`src/rtl/ex_issue_ctrl.sv`:
```
// Execute-stage issue controller: decode handshake, mul/div launch/wait, writeback retire, redirect + timed flush.
// Optional macro EX_MD_TIMEOUT_EN adds an MD_WAIT timeout counter and a sticky md_timeout flag.
module ex_issue_ctrl #(
    parameter int FLUSH_CYCLES = 2,
    parameter int MD_TIMEOUT   = 64
) (
    input  logic        clk,
    input  logic        rst,
    input  logic        id_valid,
    input  logic [31:0] id_instr,
    input  logic [31:0] id_pc,
    output logic        id_ready,
    output logic [31:0] ex_instr,
    output logic [31:0] ex_pc,
    input  logic        bt,
    input  logic [31:0] branch_addr,
    output logic        md_start,
    input  logic        md_done,
    output logic        ex_valid,
    input  logic        wb_ready,
    output logic        redirect_valid,
    output logic [31:0] redirect_pc,
    output logic        flush,
    output logic [31:0] retire_count
`ifdef EX_MD_TIMEOUT_EN
    ,
    output logic        md_timeout
`endif
);

    // state   | meaning
    // IDLE    | ready for an instruction from decode
    // EXEC    | result presented to writeback, waiting for wb_ready
    // MD_WAIT | mul/div launched, waiting for md_done
    // FLUSH   | redirect issued, holding flush for FLUSH_CYCLES
    localparam logic [1:0] S_IDLE    = 2'd0;
    localparam logic [1:0] S_EXEC    = 2'd1;
    localparam logic [1:0] S_MD_WAIT = 2'd2;
    localparam logic [1:0] S_FLUSH   = 2'd3;

    logic [1:0] state;
    logic       md_first;
    logic [3:0] flush_cnt;
    logic       is_br;
    logic       is_jmp;
    logic       accept_md;
    logic       retire;
    logic       take;
    logic       md_done_ok;
    logic       md_exit;

    assign accept_md = (id_instr[6:0] == 7'b0110011) && (id_instr[31:25] == 7'b0000001);
    assign is_br     = (ex_instr[6:0] == 7'b1100011);
    assign is_jmp    = (ex_instr[6:0] == 7'b1101111) || (ex_instr[6:0] == 7'b1100111);

    assign id_ready       = !rst && (state == S_IDLE);
    assign ex_valid       = !rst && (state == S_EXEC);
    assign md_start       = !rst && (state == S_MD_WAIT) && md_first;
    assign flush          = !rst && (state == S_FLUSH);
    assign retire         = ex_valid && wb_ready;
    assign take           = retire && (is_jmp || (is_br && bt));
    assign redirect_valid = take;
    assign redirect_pc    = branch_addr;

    // The launch cycle never counts as completion, even if md_done is already high.
    assign md_done_ok = (state == S_MD_WAIT) && !md_first && md_done;

`ifdef EX_MD_TIMEOUT_EN
    logic [7:0] md_cnt;
    logic       md_tmo_hit;
    assign md_tmo_hit = (state == S_MD_WAIT) && (md_cnt == 8'(MD_TIMEOUT - 1));
    assign md_exit    = md_done_ok || md_tmo_hit;

    always_ff @(posedge clk) begin
        if (rst) begin
            md_cnt     <= 8'd0;
            md_timeout <= 1'b0;
        end else if (state == S_IDLE) begin
            md_cnt <= 8'd0;
        end else if (state == S_MD_WAIT) begin
            md_cnt <= md_cnt + 8'd1;
            if (md_tmo_hit && !md_done_ok) md_timeout <= 1'b1;
        end
    end
`else
    assign md_exit = md_done_ok;
`endif

    always_ff @(posedge clk) begin
        if (rst) begin
            state        <= S_IDLE;
            ex_instr     <= 32'd0;
            ex_pc        <= 32'd0;
            retire_count <= 32'd0;
            flush_cnt    <= 4'd0;
            md_first     <= 1'b0;
        end else begin
            case (state)
                S_IDLE: begin
                    if (id_valid) begin
                        ex_instr <= id_instr;
                        ex_pc    <= id_pc;
                        md_first <= accept_md;
                        state    <= accept_md ? S_MD_WAIT : S_EXEC;
                    end
                end
                S_MD_WAIT: begin
                    md_first <= 1'b0;
                    if (md_exit) state <= S_EXEC;
                end
                S_EXEC: begin
                    if (retire) begin
                        retire_count <= retire_count + 32'd1;
                        if (take) begin
                            flush_cnt <= 4'(FLUSH_CYCLES);
                            state     <= S_FLUSH;
                        end else begin
                            state <= S_IDLE;
                        end
                    end
                end
                default: begin
                    flush_cnt <= flush_cnt - 4'd1;
                    if (flush_cnt == 4'd1) state <= S_IDLE;
                end
            endcase
        end
    end

endmodule

```
`config.mk`:
```
export PLATFORM = ihp-sg13g2
export DESIGN_NAME = ex_issue_ctrl
export DESIGN_NICKNAME = d
export VERILOG_FILES = /design/src/rtl/ex_issue_ctrl.sv
export SDC_FILE = /design/constraint.sdc
export NUM_CORES = 1
export LEC_CHECK = 0
export BUFFER_PORTS_ARGS = -buffer_cell sg13g2_buf_4
export CAP_MARGIN = 20
export CORE_MARGIN = 17
export CORE_UTILIZATION = 49
export CTS_BUF_LIST = sg13g2_buf_8 sg13g2_buf_16
export CTS_CLUSTER_SIZE = 7
export DETAILED_ROUTE_END_ITERATION = 16
export MAX_ROUTING_LAYER = Metal4
export PLACE_DENSITY_LB_ADDON = 0.25
export SLEW_MARGIN = 20
export SYNTH_ARGS = -nofsm -noshare
export SYNTH_HDL_FRONTEND = slang
export SYNTH_SLANG_ARGS = --single-unit
```
`constraint.sdc`:
```
create_clock -name clk -period 1.6 [get_ports clk]
set_input_delay 0.32 -clock clk [delete_from_list [all_inputs] [get_ports clk]]
set_output_delay 0.32 -clock clk [all_outputs]
set_load 0.1 [all_outputs]
```
### Word-level counts from Yosys, hierarchy flattened

Cells that the tools add are included.
Widths: inputs -> output; s select.

| word-level totals | value |
|---|---|
| register bits after elaboration | 103 |
| bits of input ports | 102 |
| output and inout bits | 133 |

| cells by class | value |
|---|---|
| $add $sub $neg | 2 |
| eq/ne operators | 13 |
| multiplexer cells | 12 |
| bitwise gates (word level) | 1 |
| reductions and logical operators | 24 |

Operators by type and width:

| operator | number |
|---|---|
| $add 32x1->32 const B | 1 |
| $eq 7x7->1 const B | 3 |
| $mux 2 | 6 |
| $logic_and 1x1->1 | 11 |
| $mux 4 | 2 |
| $ne 2x2->1 const B | 4 |
| $pmux 4 s2 | 1 |
| $eq 7x1->1 const B | 1 |
| $eq 7x6->1 const B | 1 |
| $pmux 2 s3 | 1 |
| $reduce_and 2->1 | 3 |
| $eq 2x2->1 const B | 2 |
| $eq 4x1->1 const B | 1 |
| $reduce_and 4->1 | 1 |
| $reduce_bool 4->1 | 1 |
| $sub 4x1->4 const B | 1 |
| $reduce_and 3->1 | 1 |
| $eq 2x1->1 const B | 1 |
| $logic_not 1->1 | 2 |
| $logic_not 2->1 | 1 |
| $logic_or 1x1->1 | 2 |
| $pmux 1 s2 | 1 |
| $reduce_bool 2->1 | 1 |
| $reduce_or 2->1 | 1 |
| 2 further kinds | 2 |

### Logic depth before layout (Yosys ltp)

Gate-level depths: netlist of run 1.

| logic depth | value |
|---|---|
| depth after elaboration | 7 |
| gate-level depth with buffers | 8 |
| depth with buffers taken out | 5 |

### Worst setup path after synthesis of run 1

No wires, ideal clock.

| path | value |
|---|---|
| kind | input to output |
| start point | input port rst |
| end point | output port md_start |
| arrival | 1.769 ns |
| slack | -0.489 ns |
| stages | 3 |
| path buffers | 2 |
| cells stage by stage | buf_4 buf_1 nor4_1 |

| between the ends | value |
|---|---|
| word-level cells in the longest chain between the ends | 3 |

RTL lines:

| item | line | text |
|---|---|---|
| start, declared | 8 | `input logic rst,` |
| $logic_not 1->1 | 58 | `assign md_start = !rst && (state == S_MD_WAIT) && md_first;` |
| $logic_and 1x1->1 (2 in a row) | 58 |  |
| end, declared | 17 | `output logic md_start,` |

Every way passes these cells.

### Worst setup path after layout of run 1

| path | value |
|---|---|
| start point | register ex_instr[1] |
| end point | output port redirect_valid |

| between the ends | value |
|---|---|
| word-level cells in the longest chain between the ends | 4 |

RTL lines:

| item | line | text |
|---|---|---|
| start, declared | 13 | `output logic [31:0] ex_instr,` |
| start signal, assigned | 101 | `ex_instr <= id_instr;` |
| $eq 7x7->1 (on tied branches) | 54, 53 |  |
| $logic_or 1x1->1 or $logic_and 1x1->1 (tied branches) | 54, 61 |  |
| $logic_or 1x1->1 (*) | 61 | `assign take = retire && (is_jmp \|\| (is_br && bt));` |
| $logic_and 1x1->1 (*) | 61 |  |
| end, declared | 21 | `output logic redirect_valid,` |

Mark *: on every way between the ends. The rest lies on a longest branch, timed or not.

==> impl_summary.md, run 1 <==
Status
The run finished, with violations left. The final reports fail on max-fanout violations.

Clock tree
The CTS clock-pin slew for the worst setup and hold paths is 0.03 ns. The CTS tree is done. The quantity of hold-fixing buffers added after cts is 0.

Gates resized during post-CTS repair numbered 0. The worst-case clock buffer depth is 2. At the later pin of the worst-skew pair, clock insertion delay measures 0.29 ns. In this run the number of H-tree levels came out at 4. The number of clock buffers inserted by TritonCTS is 17. The number of sinks handled by clock tree synthesis is 103. Clock tree synthesis selected as its root buffer the cell sg13g2_buf_8.

Timing
Timing would allow up to 679 MHz. The final worst hold slack is 0.198 ns. The slack of the critical path is 0.128 ns. The count of final setup violators is 0. The pin slew with the least headroom to its limit is 0.381 ns. The final max-slew violation count came to 0. The worst-case clock skew is 0.00532 ns. The number of max-fanout violations in the final report is 1. Setup repair after global routing left no endpoint under its margin. The worst slew margin relative to its limit is 84.8%.

The worst path uses 92.0% of the clock period. The worst path needs 1.47 ns of the cycle, external delays included. The total count of hold-check failures in the final report is 0.

Cells and area
The number of fillers in the final layout is 829. In the layout the commonest cells are sg13g2_buf_4 (173), sg13g2_nand2_1 (143), sg13g2_tiehi (103), sg13g2_dfrbpq_1 (94), sg13g2_a21oi_1 (75). The number of antenna diodes in the final layout is 0.

The library cell used most frequently in the layout, excluding fill and tap cells, is sg13g2_buf_4. The area growth from synthesis to final layout is 41.6%. At the end of the flow the core is filled with cells to 71.6%. The final layout contains 922 nets. The fraction of layout cells with a size suffix above 1 is 26.1%.

Yosys
The synthesized area per cell is 16.6 µm². Summing the sequential cell areas from Yosys gives 55.5% of the chip area. In this run the cell area of the synthesized design comes to 9100 µm².

The number of different library cells in the post-synthesis netlist is 34. The count of mapped cells out of synthesis is 549. The synthesized design contains 103 register bits. For this run, the number of Yosys warnings is 1. The primary flip-flop cell chosen by synthesis mapping is sg13g2_dfrbpq_1.

Global routing
In the global route stage, overall resource usage came out at 12.8%. The aggregate global routing overflow is 0. The first global-routing pass estimated 30.7 mm of wire. The initial antenna violation count is 0.

The via count of the first global-routing pass is 4526. The largest net degree at the start of global routing is 17.

Die
For this design the top-level I/O count stands at 235. The inserted tap cell count is 0. The die is 170 µm wide. The initialized floorplan defines 35 standard-cell rows. For this configuration, the core starts out at a cell density of 50.6%. The core footprint is 18000 µm². The height of the chip is 170 µm. The floorplan die area is 29000 µm².

Worst setup path
The setup check on the worst reg-to-reg path leaves a slack of 0.17 ns. The data arrival time at the worst-slack endpoint is 1.15 ns. The sort of element at the end of the critical path is an output port. STA puts the critical path data required time at 1.28 ns. The capture instance of the worst register-to-register path is retire_count[30].

The type of element launching the critical path is a flip-flop. The biggest fanout along the worst timing path is 3. The critical path starts at ex_instr[1]. The type of the worst setup path is flip-flop to output port.

The end point of the critical path is redirect_valid. The reg-to-reg startpoint is retire_count[16]. The length in cells of the worst reg-to-reg path is 6.

Routing
The iteration-0 DRC count of the detailed router is 175. The first detailed-routing pass ran for 4 iterations. The post-detailed-routing wire length is 20.0 mm.

Detailed routing inserted a total of 4254 vias. The count of antenna-violating nets left after detailed routing is 0. The DRC violation count after routing is 0. The via density per instance is 5.14. Dividing the detail-routed wire length by the instance count gives 24.1 µm.

Power and ir drop
The power dissipated by switching net loads is 1590 µW. Internal power comes to 5520 µW. For this design the ratio of total power to cell area is 553 nW/µm². The switching power as a share of total power is 22.4%.

The share of total power dissipated in combinational logic is 15.5%. The total chip power is 7120 µW. In this run, the clock network consumes 31.9% of the power. In this run the static leakage power is 0.417 µW.

In this run, flip-flops and latches consume 52.6% of the power. The worst-case IR drop observed on VDD is 18.1 mV.

Placed design
Detailed placement ended at an HPWL of 16.3 mm. At the end of routability-driven placement, the weighted congestion stood at 0.708. OpenSTA, run right after detailed placement, puts the worst setup slack at 0.0898 ns. Port buffering added 170 buffers.

Hold path
The path type of the worst min-delay path is primary input to flip-flop.

Run
The number of maximum-capacitance violations is 0.
==> synthesized netlist by cell type, types with 2 or more instances <==
library cell     count  share of area (%)
sg13g2_and2_1        2               0.20
sg13g2_nand2b_2      2               0.32
sg13g2_nor3_1        9               0.90
sg13g2_nand4_1       9                1.1
sg13g2_a21oi_1      75                7.5
sg13g2_nor3_2        2               0.36
sg13g2_buf_1        54                4.3
sg13g2_nor2_1       31                2.5
sg13g2_buf_2         7               0.70
sg13g2_xnor2_1      16                2.6
sg13g2_o21ai_1      15                1.5
sg13g2_xor2_1        8                1.3
sg13g2_nand3b_1      2               0.28
sg13g2_nand2_1     143                 11
sg13g2_buf_16        2                1.0
sg13g2_buf_8         2               0.52
sg13g2_nor2b_1       3               0.30
sg13g2_a221oi_1      2               0.32
sg13g2_nor4_2        6                1.4
sg13g2_dfrbpq_1    103                 55
sg13g2_nand3_1      10                1.0
sg13g2_or4_1         2               0.32
sg13g2_buf_4         4               0.64
sg13g2_or3_1         9                1.3
sg13g2_inv_1        13               0.78
sg13g2_or2_1         4               0.40
sg13g2_nor4_1        7               0.84
==> kinds of logic after synthesis <==
kind of cell,count (synthesis),synth area share (%)
buffers and inverters,82,7.94
AO/OA/AOI/OAI,95,9.71
other,1,0.0798
AND/OR/NAND/NOR,244,23.0
XOR/XNOR,24,3.83
flip-flops,103,55.5
==> what timing repair did <==
item | 4_1_cts | 5_1_grt
setup endpoints to repair | 0 | 2
setup buffers | 0 | 1
endpoints found under the hold margin | 0 | 0
==> metal layers <==
metal | GRT usage (%) | wire length (µm) | up-vias
Metal5 | - | 0 | -
Metal1 | - | - | 2308
Metal2 | 23.6 | 10900 | 1887
Metal3 | 14.1 | 8780 | 59
Metal4 | 0.157 | 304 | 0
==> per-stage QoR <==
| stage | area, µm² | std cells | TNS, ns |
|---|---|---|---|
| 4_1_cts | 12900 | 826 | 0 |
| 3_5_place_dp | 12100 | 800 | 0 |
| 3_3_place_gp | 12100 | 800 | 0 |
| 6_report | 12900 | 827 | 0 |
| 5_1_grt | 12900 | 827 | 0 |
| 2_1_floorplan | 9910 | 651 | -0.0955 |
==> flip-flops by register name, indices dropped and copies added, names as in the netlist <==
| signal | count |
|---|---|
| flush_cnt | 4 |
| md_first | 1 |
| retire_count | 32 |
| ex_pc | 32 |
| ex_instr | 32 |
| state | 2 |
==> critical path: stages (launching register included) <==
cell	delay (ns)
sg13g2_dfrbpq_2	0.19
sg13g2_nor2b_1	0.11
sg13g2_nand4_1	0.18
sg13g2_nor3_2	0.17
sg13g2_buf_4	0.21
==> how the worst min path moves through the flow <==
stage / start / cells after the start / slack, ns / end
detailed placement: ex_pc[1] / 2 / 0.29 / ex_pc[1]
floorplan: md_first / 2 / 0.29 / md_first
global route: id_pc[18] / 3 / 0.18 / ex_pc[18]
global placement: ex_pc[2] / 2 / 0.29 / ex_pc[2]
CTS: id_pc[31] / 3 / 0.18 / ex_pc[31]
finish: id_pc[31] / 3 / 0.20 / ex_pc[31]
==> cell type report <==
cell class / count / area (µm²) / share of cell area (%)
Sequential cell: 103 / 5060 / 39.3
Multi-Input combinational cell: 363 / 3350 / 26.0
Timing Repair Buffer: 219 / 2850 / 22.1
Clock buffer: 17 / 749 / 5.82
Tie cell: 103 / 748 / 5.81
Inverter: 13 / 70.8 / 0.550
Clock inverter: 9 / 49.0 / 0.380
==> power by group through the flow <==
stage,combinational (µW),sequential [µW],clock [µW]
2_1_floorplan,474,4200,0
4_1_cts,1110,3740,2310
6_report,1100,3740,2270
5_1_grt,1170,3750,2410
3_5_place_dp,1100,3770,0
3_3_place_gp,1090,3770,0
Power figures use the tool's default switching activity.
==> run 2, diff against run 1 <==
--- a/config.mk
+++ b/config.mk
@@ -8,7 +8,7 @@
 export BUFFER_PORTS_ARGS = -buffer_cell sg13g2_buf_4
 export CAP_MARGIN = 20
 export CORE_MARGIN = 17
-export CORE_UTILIZATION = 49
+export CORE_UTILIZATION = 45
 export CTS_BUF_LIST = sg13g2_buf_8 sg13g2_buf_16
 export CTS_CLUSTER_SIZE = 7
 export DETAILED_ROUTE_END_ITERATION = 16
==> constraint.sdc (replaced) <==
create_clock -name clk -period 1.2 [get_ports clk]
set_input_delay 0.24 -clock clk [delete_from_list [all_inputs] [get_ports clk]]
set_output_delay 0.24 -clock clk [all_outputs]
set_load 0.1 [all_outputs]
==> impl_summary.md, run 2 (synthesis gave the netlist of run 1 again) <==
Global routing
The largest net degree at the start of global routing is 17. Global routing consumed, on the Metal4 layer, 0.175% of the routing resources. For this run, the total global-route usage over all layers was measured as 12.7%. The aggregate global routing overflow is 0. The layer carrying the most global-route usage is Metal2. The via count of the first global-routing pass is 4762. The global-route Metal2 utilization is 24.6%. The initial antenna violation count was 0. In the global route stage, Metal3 resource usage came out at 13.1%. The wire length of the first global-routing pass is 32.1 mm.

Routing
The DRC violation count after routing is 0. The post-detailed-routing wire length is 21.0 mm. The via density per instance is 5.10. The count of antenna-violating nets left after detailed routing is 0. The routed length per instance is 23.5 µm. The via count is 4558.

After the first detailed-routing iteration, the DRC count stood at 221. The first detailed-routing pass took 4 iterations.

Timing
The final clock period utilization by the worst path is 106%. The worst-case clock skew is 0.00429 ns. Setup repair after global routing could not meet its margin everywhere.

Across all setup checks in the final design, the least slack found is -0.0680 ns. Measured against its own limit, the worst slew margin works out to 90.5%. The routed design could run at a clock period as short as 1.27 ns. The final max-slew violation count is 0. The number of max-fanout violations in the final report is 1. The final worst hold slack is 0.113 ns.

Setup violations remaining at the end of the flow were counted as 13. The total count of hold-check failures in the final report is 0. The pin slew with the least headroom to its limit is 0.237 ns. For this run, the top clock speed supported by timing is 789 MHz.

The final total negative setup slack is -0.482 ns.

Power and ir drop
The largest vdd supply drop is 23.1 mV. The leakage power is 0.484 µW. The power per standard cell area is 701 nW/µm².

Placed design
The routability congestion estimate is 0.729. The half-perimeter wire length after placement is 17.0 mm. During placement, the flow inserted port buffers numbering 170. After detailed placement, the total cell area comes to 12600 µm².

Die
The die span in x is 176 µm. The initialized floorplan defines 37 standard-cell rows. During I/O placement, the number of pins put on the boundary was 235. The floorplan step defined a die boundary enclosing 31000 µm². The core footprint is 19800 µm². For this configuration, the core starts out at a cell density of 45.9%. The inserted tap cell count is 0. Measured along the y axis, the die boundary spans 176 µm.

Cells and area
The sequential cells in the finished layout cover a total of 5100 µm². The area growth from synthesis to final layout is 51.3%. In the final layout, the registers with the most flip-flops are ex_instr x32, ex_pc x32, retire_count x32. The number of fillers in the final layout is 952. The most common library cell in the layout ignoring fill and taps is sg13g2_buf_4. In the layout the commonest cells are sg13g2_buf_4 (174), sg13g2_nand2_1 (141), sg13g2_tiehi (103), sg13g2_buf_1 (78), sg13g2_dfrbpq_1 (75). The number of antenna diodes in the final layout is 0. Once layout is done, the placed cells without fillers occupy 13800 µm². In the final layout, the share of cells above drive strength 1 is 31.3%. The final-stage net count is 983.

Summing all multi-input logic gate instances after layout gives 3460 µm².

Clock tree
The CTS clock-pin slew for the worst setup and hold paths is 0.03 ns. The number of sinks handled by clock tree synthesis is 103. The number of hold buffers added after CTS was 0. The clock tree synthesis step divided the H-tree into 4 levels. The clock network latency to the later pin of the worst-skew pair is 0.30 ns. The CTS tree is done. In this run the clock root is driven by a sg13g2_buf_8. In this run the deepest clock path goes through 2 buffers. Clock tree synthesis inserted a total of 17 buffers.

Run
The tool flagged a number of max-cap violations equal to 0.

Worst setup path
Traced cell by cell, the critical path runs through nand4_1, nor4_2, nand4_1, buf_4, buf_8, or3_1, a21oi_2. Of all nets on the critical path, the largest fanout is 8. The data arrival time at the worst-slack endpoint is 1.44 ns. The type of element launching the critical path is a flip-flop.

On the worst path, the slowest cell contributes a delay of 0.23 ns. By startpoint and endpoint, the worst setup path is classified as flip-flop to flip-flop. The sort of element at the end of the critical path is a flip-flop. Among all stages on the critical path, the largest delay is contributed by sg13g2_nand4_1. The required arrival time at the worst endpoint is 1.37 ns. The most common cell type on the critical path is sg13g2_nand4_1.

Status
The checks that failed: max-fanout violations, negative setup slack. The flow ran to the end, but the final reports show violations.

Hold path
The path type of the worst min-delay path is primary input to flip-flop.
==> run 2: cell types whose count changed in the layout (fill, tap and decap cells not counted), sizes merged <==
cell  previous run  this run
buf            236       297
inv             22        28
==> run 2: layout make-up <==
class / count / area share, %
Multi-Input combinational cell: 363 / 25.1
Timing Repair Buffer: 280 / 25.8
Tie cell: 103 / 5.43
Inverter: 13 / 0.606
Clock buffer: 17 / 5.44
Sequential cell: 103 / 37.0
Clock inverter: 15 / 0.593
==> run 2: report_power, final <==
part	internal [µW]	total, µW	switching [µW]
clock network	2030	3080	1050
registers	4910	4990	76.6
logic	515	1580	1060
total	7460	9650	2190
==> run 2: repair_timing <==
action | 4_1_cts | 5_1_grt
gates resized for setup | 20 | 25
setup buffers | 5 | 10
hold endpoints to repair | 0 | 0
endpoints found under the setup margin | 17 | 47
pin swaps | 14 | 15
==> run 2: path summary, 6_finish.rpt <==
kind	endpoint	slack (ns)	startpoint	depth (start not counted)
min reg2reg	ex_instr[22]	0.30	ex_instr[22]	2
min	ex_instr[15]	0.11	id_instr[15]	3
max	retire_count[23]	-0.07	retire_count[15]	7
max reg2reg	retire_count[23]	-0.07	retire_count[15]	7
==> run 2: per-stage QoR <==
stage | total power [µW] | instances | setup slack (ns) | util (%)
finish | 9650 | 894 | -0.0680 | 69.5
global route | 9960 | 894 | -0.176 | 69.5
CTS | 9660 | 885 | -0.110 | 68.4
detailed placement | 6540 | 849 | -0.0982 | 63.5
global placement | 6510 | 849 | -0.0784 | 63.5
floorplan | 6240 | 651 | -0.435 | -
==> run 2: critical path: cells and delay by family (launching register included) <==
| family | cells | cell delay [ns] |
|---|---|---|
| AND/OR/NAND/NOR | 4 | 0.66 |
| buffers and inverters | 2 | 0.24 |
| flip-flops | 1 | 0.18 |
| AO/OA/AOI/OAI | 1 | 0.07 |
==> run 2: metal layers <==
metal   share of wire [%]  routed length [µm]  up-vias
Metal1                  -                   -     2438
Metal2                 58               12100     2056
Metal3                 41                8530       64
Metal4                1.5                 315        0
Metal5                  0                   0        -
==> run 3, diff against run 2 <==
--- a/config.mk
+++ b/config.mk
@@ -5,10 +5,11 @@
 export SDC_FILE = /design/constraint.sdc
 export NUM_CORES = 1
 export LEC_CHECK = 0
+export ABC_AREA = 1
 export BUFFER_PORTS_ARGS = -buffer_cell sg13g2_buf_4
 export CAP_MARGIN = 20
 export CORE_MARGIN = 17
-export CORE_UTILIZATION = 45
+export CORE_UTILIZATION = 44
 export CTS_BUF_LIST = sg13g2_buf_8 sg13g2_buf_16
 export CTS_CLUSTER_SIZE = 7
 export DETAILED_ROUTE_END_ITERATION = 16
==> impl_summary.md, run 3 <==
Power and ir drop
The sequential group share of total power is 48.9%. The switching power as a share of total power is 25.9%. The cell-internal power is 7890 µW. The share of total power dissipated in the clock network is 28.7%. The largest vdd supply drop is 9.01 mV. The power per standard cell area is 754 nW/µm². The analysis attributes to cell leakage a power of 0.437 µW. The proportion of power drawn by combinational gates is 22.4%. The analysis attributes to net switching a power of 2760 µW.

Clock tree
Buffers inserted to repair hold after CTS numbered 0. The clock tree synthesis step divided the H-tree into 4 levels. Counting every sink on the clock net gives 103.

At the later pin of the worst-skew pair, clock insertion delay measures 0.30 ns. The clock tree root driver cell is sg13g2_buf_8. The CTS clock-pin slew for the worst setup and hold paths is 0.03 ns. TritonCTS created 17 clock buffers. No sink is reached through more buffers than the 2 on the longest clock path. TritonCTS built the clock tree.

Worst setup path
The critical path ends at retire_count[31]. The critical path is of the flip-flop to flip-flop type. The required arrival time at the worst endpoint is 1.38 ns.

STA puts the critical path data arrival time at 1.71 ns. STA classifies the critical path endpoint as a flip-flop. The type of element launching the critical path is a flip-flop. The reg-to-reg startpoint is state[0]. Of all nets on the critical path, the largest fanout is 3. Tracing the worst setup path back leads to its startpoint at state[0].

Setup slack on the worst reg-to-reg path comes out at -0.34 ns. Counting cells, the worst reg-to-reg path comes to 11. The capture instance of the worst register-to-register path is retire_count[31].

Routing
The post-detailed-routing wire length is 21.6 mm. The via density per instance is 4.92. The total length of routed Metal3 wires is 9.14 mm. The routed length per instance is 22.9 µm. The count of nets left with antenna violations once routing finished came out at 0. The iteration-0 DRC count of the detailed router is 154. The detailed-routing iteration count for the pre-antenna-repair pass is 4.

Signal routing reaches up to Metal4. The total length of routed Metal4 wires is 266 µm. The wire length on Metal2 is 12.2 mm. For this run, design rule violations remaining after detail routing come to 0. The via count is 4631.

Cells and area
0 antenna diodes ended up in the layout. The library cell used most frequently in the layout, excluding fill and tap cells, is sg13g2_buf_4. The sequential cell area in the final layout is 5100 µm². Leaving out fill and tap cells, the most frequent cells in the layout are sg13g2_buf_4 (169), sg13g2_tiehi (103), sg13g2_inv_1 (102), sg13g2_buf_1 (87), sg13g2_dfrbpq_1 (73).

The multi-input combinational cells in the finished layout cover a total of 2930 µm². At the end of the flow, the number of nets in the layout was 1031. Counting the fill cells in the layout gives 841. Measured on the finished design, the core utilization comes to 74.0%. Cells with a size suffix above 1 make up 37.7% of the layout. The largest registers in the layout are ex_instr x32, ex_pc x32, retire_count x32. Compared with the post-synthesis result, the final layout area differs by 62.4%. The final non-filler cell area is 14100 µm².

Placed design
Summed over all nets, the half-perimeter wirelength after detailed placement is 16.8 mm. The routability congestion estimate is 0.714. The number of port buffers is 170. The area after detailed placement is 12600 µm².

Run
The number of maximum-capacitance violations is 0.

Die
The core footprint is 19100 µm². The die covers 30500 µm². For this floorplan the total number of well-tap instances is 0. The height of the chip is 175 µm. During I/O placement, the number of pins put on the boundary was 235. Once the floorplan was initialized, standard cells occupied 45.6% of the core.

In this run the horizontal extent of the chip is 175 µm. The number of core rows is 36.

Global routing
The first global-routing pass estimated 32.8 mm of wire. The aggregate global routing overflow is 0. The initial antenna violation count is 0. The via count of the first global-routing pass was 4930. The largest net degree at the start of global routing is 17.

The total global-route track usage is 13.0%.

Yosys
The post-synthesis simple-gate area fraction is 14.7%. The top cell type's share of synthesized area is 58.0%. The synthesized area per cell is 15.5 µm².

The synthesized netlist devotes 15.5% of its cell area to compound gates. The synthesized netlist contains 26 unique library cells. The count of mapped cells out of synthesis is 560.

For this run, the leading register cell type out of synthesis is sg13g2_dfrbpq_1. Counting flops and latches in the post-synthesis netlist gives 103. The count of yosys warnings during synthesis is 1.

The largest total area in the synthesized netlist belongs to sg13g2_dfrbpq_1. Ranked by instance count, the synthesized netlist is headed by sg13g2_dfrbpq_1 (103), sg13g2_inv_1 (101), sg13g2_a21oi_1 (77), sg13g2_o21ai_1 (67), sg13g2_buf_1 (57). Summing every instance area after synthesis gives 8690 µm².

The XOR/XNOR share of the synthesized area is 0%. Ranked by total cell area, the synthesized netlist is headed by sg13g2_dfrbpq_1 (58%), sg13g2_a21oi_1 (8.0%), sg13g2_o21ai_1 (7.0%), sg13g2_inv_1 (6.3%), sg13g2_buf_1 (4.8%). For this run, the register share of the synthesized area comes to 58.0%.

After synthesis, the largest family of logic cells by area is compound AO/OA/AOI/OAI gates. The most frequent cell after synthesis is sg13g2_dfrbpq_1. After synthesis, the share of cell area in mux cells is 0%.

Timing
The count of final setup violators is 28. The number of max-fanout violations in the final report is 1. The fmax is 651 MHz.

The total count of hold-check failures in the final report is 0. Setup repair after global routing could not meet its margin everywhere. Dividing the final minimum period by the clock period gives 128%. The final critical delay including setup and external delays is 1.54 ns.

The pin slew with the least headroom to its limit is 0.266 ns. The final worst hold slack is 0.106 ns. The slack of the critical path is -0.336 ns.

The worst slew margin relative to its limit is 89.4%. The final max-slew violation count is 0. The worst-case clock skew is 0.00809 ns.

Status
The flow ran to the end, but the final reports show violations. The checks that failed: max-fanout violations, negative setup slack.

Hold path
Counting instances, the worst hold path has a depth of 3. The path type of the worst min-delay path is primary input to flip-flop.
run 3: cell types whose count changed after synthesis, sizes merged, moves of 8 or more:
cell | before | now
xor2 | 8 | 0
or3 | 9 | 0
o21ai | 15 | 67
nand2 | 143 | 34
inv | 13 | 104
nor2 | 31 | 41
nor4 | 13 | 3
xnor2 | 16 | 0
buf | 69 | 58
nor3 | 11 | 40
run 3: worst max-delay path: stages, from the launching register on:
cell and delay [ns]:
sg13g2_dfrbpq_2 0.20, sg13g2_inv_2 0.04, sg13g2_nor2_2 0.05, sg13g2_nand3_1 0.12, sg13g2_nor3_2 0.11, sg13g2_nand3_1 0.16
sg13g2_nor3_2 0.11, sg13g2_nand4_1 0.17, sg13g2_nor3_2 0.16, sg13g2_nand3_1 0.16, sg13g2_nand2b_2 0.05, sg13g2_nor2b_2 0.09
run 3: per-stage QoR:
step	total power [µW]	setup TNS [ns]	setup slack [ns]	instances
floorplan	6870	-4.68	-0.467	662
global placement	7460	-6.99	-0.330	876
detailed placement	7520	-10.04	-0.360	878
CTS	10700	-3.86	-0.257	938
global route	11000	-7.26	-0.423	942
finish	10700	-4.70	-0.336	942
run 3: worst min path at each step:
stage / start / endpoint / slack, ns
finish: id_pc[18] / ex_pc[18] / 0.11
global route: id_pc[9] / ex_pc[9] / 0.07
CTS: id_pc[3] / ex_pc[3] / 0.08
detailed placement: retire_count[21] / retire_count[21] / 0.30
global placement: flush_cnt[3] / flush_cnt[3] / 0.29
floorplan: flush_cnt[3] / flush_cnt[3] / 0.27
run 3: cell families after synthesis:
family                 after synthesis
DFF                                103
AOI/OAI and AO/OA                  147
buffers and inverters              162
other                                1
and+or+nand+nor                    147
run 3: routing by layer:
layer | global-route usage [%] | vias to the layer above
Metal5 | - | -
Metal4 | 0.266 | 0
Metal3 | 14.2 | 56
Metal2 | 24.0 | 2078
Metal1 | - | 2497
run 3: timing repair:
item                                    4_1_cts  5_1_grt
gates resized for setup                      54       58
pin swaps                                    23       32
setup buffers                                34       27
endpoints found under the setup margin       46       60
run 3: power groups by stage:
| stage | sequential, µW | clock (µW) | combinational (µW) |
|---|---|---|---|
| floorplan | 6210 | 0 | 661 |
| global placement | 5230 | 0 | 2230 |
| detailed placement | 5250 | 0 | 2280 |
| CTS | 5210 | 3110 | 2350 |
| global route | 5230 | 3250 | 2510 |
| finish | 5210 | 3050 | 2390 |
run 3: layout make-up:
| class | instances | area share, % |
|---|---|---|
| inverters | 104 | 4.41 |
| clock buffers | 17 | 5.31 |
| repair buffers | 306 | 27.5 |
| flip-flops and latches | 103 | 36.1 |
| multi-input cells | 294 | 20.8 |
| clock inverters | 15 | 0.578 |
| tie cells | 103 | 5.29 |
